===== src/rtl/retardador.sv =====
// Delayed clock divider: holds out_clk low for START_DELAY cycles after reset, then
// toggles every HALF_PERIOD cycles. Define RETARDADOR_PULSE_EN for a one-cycle pulse per period.
module retardador #(
   parameter int HALF_PERIOD = 2,
   parameter int START_DELAY = 0
) (
   input  logic clk,
   input  logic reset,
   output logic out_clk
);

   // state   | meaning
   // ST_WAIT | start delay running, out_clk held low
   // ST_RUN  | half-period counter running, out_clk toggling

   localparam int MAXV = (HALF_PERIOD > START_DELAY) ? HALF_PERIOD : START_DELAY;
   localparam int CW   = $clog2(MAXV + 1);

   localparam logic [CW-1:0] HALF_LAST  = CW'(HALF_PERIOD - 1);
   localparam logic [CW-1:0] DELAY_LAST = (START_DELAY > 0) ? CW'(START_DELAY - 1) : '0;

   generate
      if (HALF_PERIOD < 1) begin : g_bad_half
         $error("retardador: HALF_PERIOD must be >= 1");
      end
      if (START_DELAY < 0) begin : g_bad_delay
         $error("retardador: START_DELAY must be >= 0");
      end
   endgenerate

   typedef enum logic {
      ST_WAIT = 1'b0,
      ST_RUN  = 1'b1
   } state_t;

   // With no start delay there is nothing to wait for, so reset lands directly in RUN.
   localparam state_t ST_RESET = (START_DELAY == 0) ? ST_RUN : ST_WAIT;

   state_t        state, state_nxt;
   logic [CW-1:0] delay_cnt, delay_nxt;
   logic [CW-1:0] half_cnt, half_nxt;
   logic          wave, wave_nxt;
   logic          out_nxt;
   logic          half_done;

   always_ff @(posedge clk or posedge reset) begin
      if (reset) begin
         state     <= ST_RESET;
         delay_cnt <= '0;
         half_cnt  <= '0;
         wave      <= 1'b0;
         out_clk   <= 1'b0;
      end else begin
         state     <= state_nxt;
         delay_cnt <= delay_nxt;
         half_cnt  <= half_nxt;
         wave      <= wave_nxt;
         out_clk   <= out_nxt;
      end
   end

   always_comb begin
      state_nxt = state;
      delay_nxt = delay_cnt;
      half_nxt  = half_cnt;
      wave_nxt  = wave;
      half_done = (half_cnt == HALF_LAST);

      case (state)
         ST_WAIT: begin
            if (delay_cnt == DELAY_LAST) begin
               state_nxt = ST_RUN;
               delay_nxt = '0;
               half_nxt  = '0;
            end else begin
               delay_nxt = delay_cnt + CW'(1);
            end
         end
         ST_RUN: begin
            // Wrap and toggle share an edge so the period is exactly 2*HALF_PERIOD.
            if (half_done) begin
               half_nxt = '0;
               wave_nxt = ~wave;
            end else begin
               half_nxt = half_cnt + CW'(1);
            end
         end
         default: begin
            state_nxt = ST_RESET;
            delay_nxt = '0;
            half_nxt  = '0;
            wave_nxt  = 1'b0;
         end
      endcase

`ifdef RETARDADOR_PULSE_EN
      // High for the one cycle after each edge where the square wave would rise.
      out_nxt = (state == ST_RUN) && half_done && !wave;
`else
      out_nxt = wave_nxt;
`endif
   end

endmodule


===== config.mk =====
export PLATFORM = asap7
export DESIGN_NAME = retardador
export DESIGN_NICKNAME = d
export VERILOG_FILES = /design/src/rtl/retardador.sv
export SDC_FILE = /design/constraint.sdc
export NUM_CORES = 1
export LEC_CHECK = 0
export BUFFER_PORTS_ARGS = -buffer_cell BUFx2_ASAP7_75t_R
export CORE_AREA = 1 1 5.1 5.3
export CORNER = BC
export CTS_CLUSTER_SIZE = 10
export DETAILED_ROUTE_END_ITERATION = 8
export DIE_AREA = 0 0 6.1 6.3
export MAX_ROUTING_LAYER = M5
export PLACE_DENSITY = 0.39
export SLEW_MARGIN = 20
export SYNTH_ARGS = -nofsm -noshare
export SYNTH_HDL_FRONTEND = slang
export SYNTH_SLANG_ARGS = --single-unit

===== constraint.sdc =====
# times in ps, capacitances in fF
create_clock -name clk -period 160 [get_ports clk]
set_clock_uncertainty 15 [all_clocks]
set_input_delay 24 -clock clk [delete_from_list [all_inputs] [get_ports clk]]
set_output_delay 24 -clock clk [all_outputs]
set_load 1 [all_outputs]

-- Word level (Yosys, flattened, before mapping)
Index checks and enable logic that the tools add are counted.
- flip-flop bits (word level): 6
- output and inout port bits: 1
- equal/unequal tests: 2
- add/sub/neg operators: 2
- bitwise operators: 2
- multiplexer cells: 6
- reduce and logical (&&, ||, !) cells: 2
- operator list (cell ; count):
    $mux W2 ; 3
    $add A2 B1 Y2 const B ; 2
    $pmux W2 S2 ; 1
    $eq A2 B1 Y1 const B ; 1
    $logic_not A2 Y1 ; 1
    $mux W1 ; 2
    $ne A2 B2 Y1 const B ; 1
    $not A1 Y1 ; 2
    $reduce_and A2 Y1 ; 1

-- Depth between registers and ports, before layout
Gate-level depths: netlist (run 1).
- word-level depth: 3
- gate-level depth with buffers: 3

-- Worst setup path after synthesis (run 1)
No wires, ideal clock.
- path type: register -> register
- start: reg state
- end: reg half_cnt[1]
- setup time: 14.6 ps
- period minus slack after synthesis: 129.0 ps
- data arrival time: 99.4 ps
- stages on the path, launching flop included: 4
- slack: 31.0 ps
- path through: DFFASRHQNx1 AND3x1 OR3x1 INVx2
- cells in the longest elaborated chain, start to end: 2
- elaborated cells on any way between the ends: 3
- those cells by class: eq/ne (1); mux (1); bitwise (1)
- RTL lines (element ; RTL line ; RTL):
    from (decl) ; 39 ; state_t state, state_nxt;
    from (signal assigned) ; 54 ; state <= state_nxt;
    $not A1 Y1 ; -- ;
    $pmux W2 S2 / $ne A2 B2 Y1 (equally long branches) ; -- ;
    to (signal assigned) ; 56 ; half_cnt <= half_nxt;
    to (decl) ; 41 ; logic [CW-1:0] half_cnt, half_nxt;
Several ways; a longest one is shown, not always the timed one.
A chain may end at the register's enable or synchronous reset.

==> results.md, run 1 <==
- Status: complete, no violations
- Pwr/cell area: 14,900 nW/um2
- Synth Instances: 24
- Row Count: 15
- Synthesized cell area: 4.02 um2
- GP Congestion: 0.473
- Avg Inst Size Synth: 0.168 um2
- Total negative slack: 0 ps
- Worst-path fanout max: 2
- Post-route ant nets: 0
- Worst slew margin: 84.5%
- Placed standard-cell area: 5.26 um2
- Startpoint types: flop
- LEAKAGE: 2.11 nW
- CORE AREA: 16.4 um2
- Num CTS Buffers: 3
- Antenna diodes: 0
- Final Hold Slack: 1.01 ps
- HPWL Detailed: 42.9 um
- TritonCTS sink count: 6
- Yosys reg bits: 6
- Crit Path Class: reg -> out
- Largest net degree at the start of global routing: 7
- CP required: 121 ps
- Initial DRC Count: 2
- Total Routing Usage GR: 3.21%
- H-tree level count: 1
- Clock latency on the worst-skew pair: 26 ps
- CP max-delay cell: DFFASRHQNx1
- Max Freq: 7.41 GHz
- Die Span X: 6.10 um
- Crit end category: output pin
- Crit-path cells: INVx1, BUFx2
- RSZ-0062 raised after global routing: no
- Vias in the first global route: 235
- Port Buffers: 2
- Worst slack, placed: 27.2 ps
- Fill cells: 97
- First-pass GRT wire length: 106 um
- Max-slew violations: 0
- Fin crit share: 84.3%
- Total power: 0.0000829 W
- Fraction of final layout cells sized beyond drive strength 1: 31.4%
- Routed vias/inst: 3.43
- Drt wl/cell: 0.892 um
- Register area share after synthesis: 56.5%
- DIE AREA: 38.4 um2
- CTS tree: done
- Die H: 6.30 um
- Setup ws final: 25.1 ps
- Final Hold Fails: 0
- Clk buf depth: 2
- Post-CTS sizing: 0
- Hold Crit Class: in -> async
- Post-route minimum period: 135 ps
- Yosys warnings: 1
- Total congestion overflow: 0
- Clk root buf: BUFx2
- CP max stage delay: 47 ps
- Peak VDD IR: 1650 uV
- Post-synthesis cell type count: 13
- Top cell type's share of synthesized area: 56.5%
- WL final: 58 um
- Worst Path Arrival: 96 ps
- Design area: 5.55 um2
- Worst slew pin tran: 49.6 ps
- MaxCap Viol Count: 0
- Total number of vias: 223
- Finish-stage setup viols: 0
- Top cell type by total area after synthesis: DFFASRHQNx1
- Initial core utilization: 24.5%
- Nets: 39
- Syn-to-layout area delta: 38.0%
- # DRC: 0
- Clock-pin slew on the worst setup and hold paths: 9 ps
- Synth top area cells: DFFASRHQNx1 (57%), XNOR2x1 (8.7%), AO21x1 (4.3%)
- Ports: 3
- TritonRoute pass-1 iters: 2
-- layout by cell type (no fill, tap or decap) --
cell type / n
BUFx2: 6
OR3x1: 2
AND2x2: 1
AND3x1: 1
AND2x4: 1
NOR2x2: 1
DFFASRHQNx1: 6
XNOR2x1: 2
TIEHIx1: 6
OAI21x1: 1
AO21x1: 2
INVx2: 2
INVx1: 3
AOI211x1: 1
-- synthesized netlist by cell type --
library cell and number:
AOI211x1 1, AO21x1 2, OR3x1 2, DFFASRHQNx1 6, OAI21x1 1, NOR2x2 1, INVx2 2, AND2x2 1
TIEHIx1 1, INVx1 3, AND2x4 1, AND3x1 1, XNOR2x1 2
-- report_power, final --
group          switching (W)  internal (W)  leakage [nW]   total [W]
combinational     0.00000268   0.000000904          1.35  0.00000359
sequential                 0     0.0000344         0.632   0.0000344
clock              0.0000200     0.0000249         0.130   0.0000449
-- sequential cells by signal, summed over array words and instances (netlist names) --
name	count
half_cnt	2
delay_cnt	2
state	1
wave	1
-- cell type report --
| type | count | area, um2 | share of cell area, % |
|---|---|---|---|
| inverter | 5 | 0.248 | 4.46 |
| clock buffer | 3 | 0.219 | 3.94 |
| timing repair buffer | 3 | 0.219 | 3.94 |
| sequential | 6 | 2.27 | 40.9 |
| tap | 30 | 0.875 | 15.7 |
| multi-input combinational | 12 | 1.46 | 26.2 |
| tie | 6 | 0.262 | 4.72 |
-- stage by stage --
stage	instances	util, %
6_report	65	33.9
5_1_grt	65	33.9
4_1_cts	65	33.9
3_5_place_dp	61	32.1
3_3_place_gp	61	32.1
2_1_floorplan	29	-
-- timing repair --
item / CTS / global route
hold buffers: 1 / 0
hold endpoints to repair: 6 / 0
setup buffers: 0 / 0
-- worst max-delay path: cells and delay by family (launching register included) --
family                 cells  cell delay (ps)
buffers and inverters      2               23
DFF                        1               46
-- routing by layer --
| layer | wire (um) | vias up | GRT usage (%) |
|---|---|---|---|
| M6 | 0 | 0 | - |
| M4 | 5 | 4 | 1.95 |
| M7 | 0 | - | - |
| M1 | - | 87 | - |
| M3 | 31 | 5 | 4.15 |
| M5 | 1 | 0 | 1.96 |
| M2 | 20 | 127 | 4.35 |
-- final timing paths --
path                       slack [ps]                        to  cells past startpoint        startpoint
max                                25                   out_clk                      2  wave$_DFFE_PP0P_
min                                 1   half_cnt[1]$_DFFE_PP0P_                      3             reset
max reg2reg                        26  delay_cnt[0]$_DFFE_PP0N_                      3   state$_DFF_PP1_
min reg2reg                        25          wave$_DFFE_PP0P_                      1  wave$_DFFE_PP0P_
max in group asynchronous         104           state$_DFF_PP1_                      3             reset
min in group clk                   25          wave$_DFFE_PP0P_                      1  wave$_DFFE_PP0P_
-- cell families after synthesis --
family / after synthesis / synth area share, %
AO/OA/AOI/OAI: 4 / 11.6
XOR/XNOR: 2 / 8.70
buffers and inverters: 5 / 6.16
flip-flops: 6 / 56.5
other: 1 / 1.09
AND/OR/NAND/NOR: 6 / 15.9
No activity file was read; power rests on OpenSTA's default activity.
==> inputs of run 2 (changes only) <==
==> constraint.sdc (replaced) <==
# times in ps, capacitances in fF
create_clock -name clk -period 141 [get_ports clk]
set_clock_uncertainty 15 [all_clocks]
set_input_delay 21.15 -clock clk [delete_from_list [all_inputs] [get_ports clk]]
set_output_delay 21.15 -clock clk [all_outputs]
set_load 1 [all_outputs]
==> results.md, run 2 (synthesized netlist as in run 1, its figures left out) <==
- Status: complete, no violations
- Total Routing Usage GR: 3.06%
- Post-CTS sizing: 0
- Crit Path Class: reg -> reg
- Routed vias/inst: 3.47
- Syn-to-layout area delta: 44.2%
- Die H: 6.30 um
- CORE AREA: 16.4 um2
- Total congestion overflow: 0
- Hold Crit Class: in -> async
- Crit end category: flop
- Final core occ: 35.4%
- Post-route ant nets: 0
- # DRC: 0
- Ports: 3
- Antenna diodes: 0
- First-pass GRT wire length: 102 um
- Final Hold Fails: 0
- RSZ-0062 raised after global routing: no
- Die Span X: 6.10 um
- Largest net degree at the start of global routing: 7
- Most common cell after layout, fill and taps aside: BUFx2
- Startpoint types: flop
- TritonRoute pass-1 iters: 2
- DIE AREA: 38.4 um2
- Setup bufs post-CTS: 0
- Row Count: 15
- Clk buf depth: 2
- Max-slew violations: 0
- MaxCap Viol Count: 0
- Total number of vias: 236
- Clk root buf: BUFx2
- Num CTS Buffers: 3
- CP required: 138 ps
- Max Freq: 7.51 GHz
- Largest regs: delay_cnt x2, half_cnt x2
- Hold buffers post-CTS: 2
- Clock-pin slew on the worst setup and hold paths: 10 ps
- Worst slew pin tran: 47.1 ps
- Pwr/cell area: 16,500 nW/um2
- Fin crit share: 94.4%
- Peak VDD IR: 2110 uV
- Port Buffers: 2
- Drt wl/cell: 0.853 um
- Nets: 42
- Initial DRC Count: 1
- Most frequent cells in the layout: BUFx2 (7), DFFASRHQNx1 (6), TIEHIx1 (6), INVx1 (3)
- Finish-stage setup viols: 0
- GP Congestion: 0.472
- LEAKAGE: 2.47 nW
- Vias in the first global route: 244
- Post-route minimum period: 133 ps
- Worst Path Arrival: 130 ps
- Initial core utilization: 24.5%
- HPWL Detailed: 43.4 um
- TritonCTS sink count: 6
- CTS tree: done
- Worst-path fanout max: 5
- Worst slew margin: 85.3%
- Clock latency on the worst-skew pair: 27 ps
- Total negative slack: 0 ps
- H-tree level count: 1
- Fraction of final layout cells sized beyond drive strength 1: 36.8%
- WL final: 58 um
-- run 2: cell count changes in the layout (fill, tap and decap cells not counted) --
cell   delta
BUFx2     +1
BUFx3     +2
-- run 2: final timing paths --
path	endpoint	slack [ps]	depth (start not counted)	start
max in group asynchronous	state$_DFF_PP1_	77	4	reset
setup reg to reg	delay_cnt[0]$_DFFE_PP0N_	8	3	state$_DFF_PP1_
min in group clk	wave$_DFFE_PP0P_	25	1	wave$_DFFE_PP0P_
hold / removal	half_cnt[0]$_DFFE_PP0P_	10	4	reset
hold reg to reg	wave$_DFFE_PP0P_	25	1	wave$_DFFE_PP0P_
setup / recovery	delay_cnt[0]$_DFFE_PP0N_	8	3	state$_DFF_PP1_
-- run 2: cell type report --
| type | count | area, um2 |
|---|---|---|
| fill | 90 | 10.6 |
| sequential | 6 | 2.27 |
| multi-input combinational | 12 | 1.46 |
| tap | 30 | 0.875 |
| timing repair buffer | 6 | 0.467 |
| tie | 6 | 0.262 |
| inverter | 5 | 0.248 |
| clock buffer | 3 | 0.219 |
-- run 2: power by group --
group / internal [W] / leakage (nW) / switching, W
sequential: 0.0000391 / 0.632 / 0
clock: 0.0000283 / 0.130 / 0.0000236
combinational: 0.00000149 / 1.70 / 0.00000320
total: 0.0000688 / 2.47 / 0.0000268
-- run 2: metal layers --
layer  vias to the layer above  global-route usage (%)  routed length (um)
M5                           0                    1.96                   2
M6                           0                       -                   0
M2                         131                    4.35                  22
M3                           7                    3.66                  27
M7                           -                       -                   0
M4                           6                    1.95                   5
M1                          92                       -                   -
-- run 2: stage by stage --
step / total power, W / cell area (um2) / hold slack, ps / std cells / setup WS [ps]
2_1_floorplan: 0.0000424 / 4.24 / 3.71 / 29 / 12.0
3_3_place_gp: 0.0000432 / 5.44 / 14.7 / 63 / 10.1
3_5_place_dp: 0.0000433 / 5.44 / 14.8 / 63 / 9.29
4_1_cts: 0.0000965 / 5.80 / 9.94 / 68 / 7.28
5_1_grt: 0.0000996 / 5.80 / 11.2 / 68 / 4.31
6_report: 0.0000956 / 5.80 / 9.82 / 68 / 7.83
-- run 2: critical path: stages (launching register included) --
cell	delay [ps]
DFFASRHQNx1	58
INVx2	14
OR3x1	24
OAI21x1	6
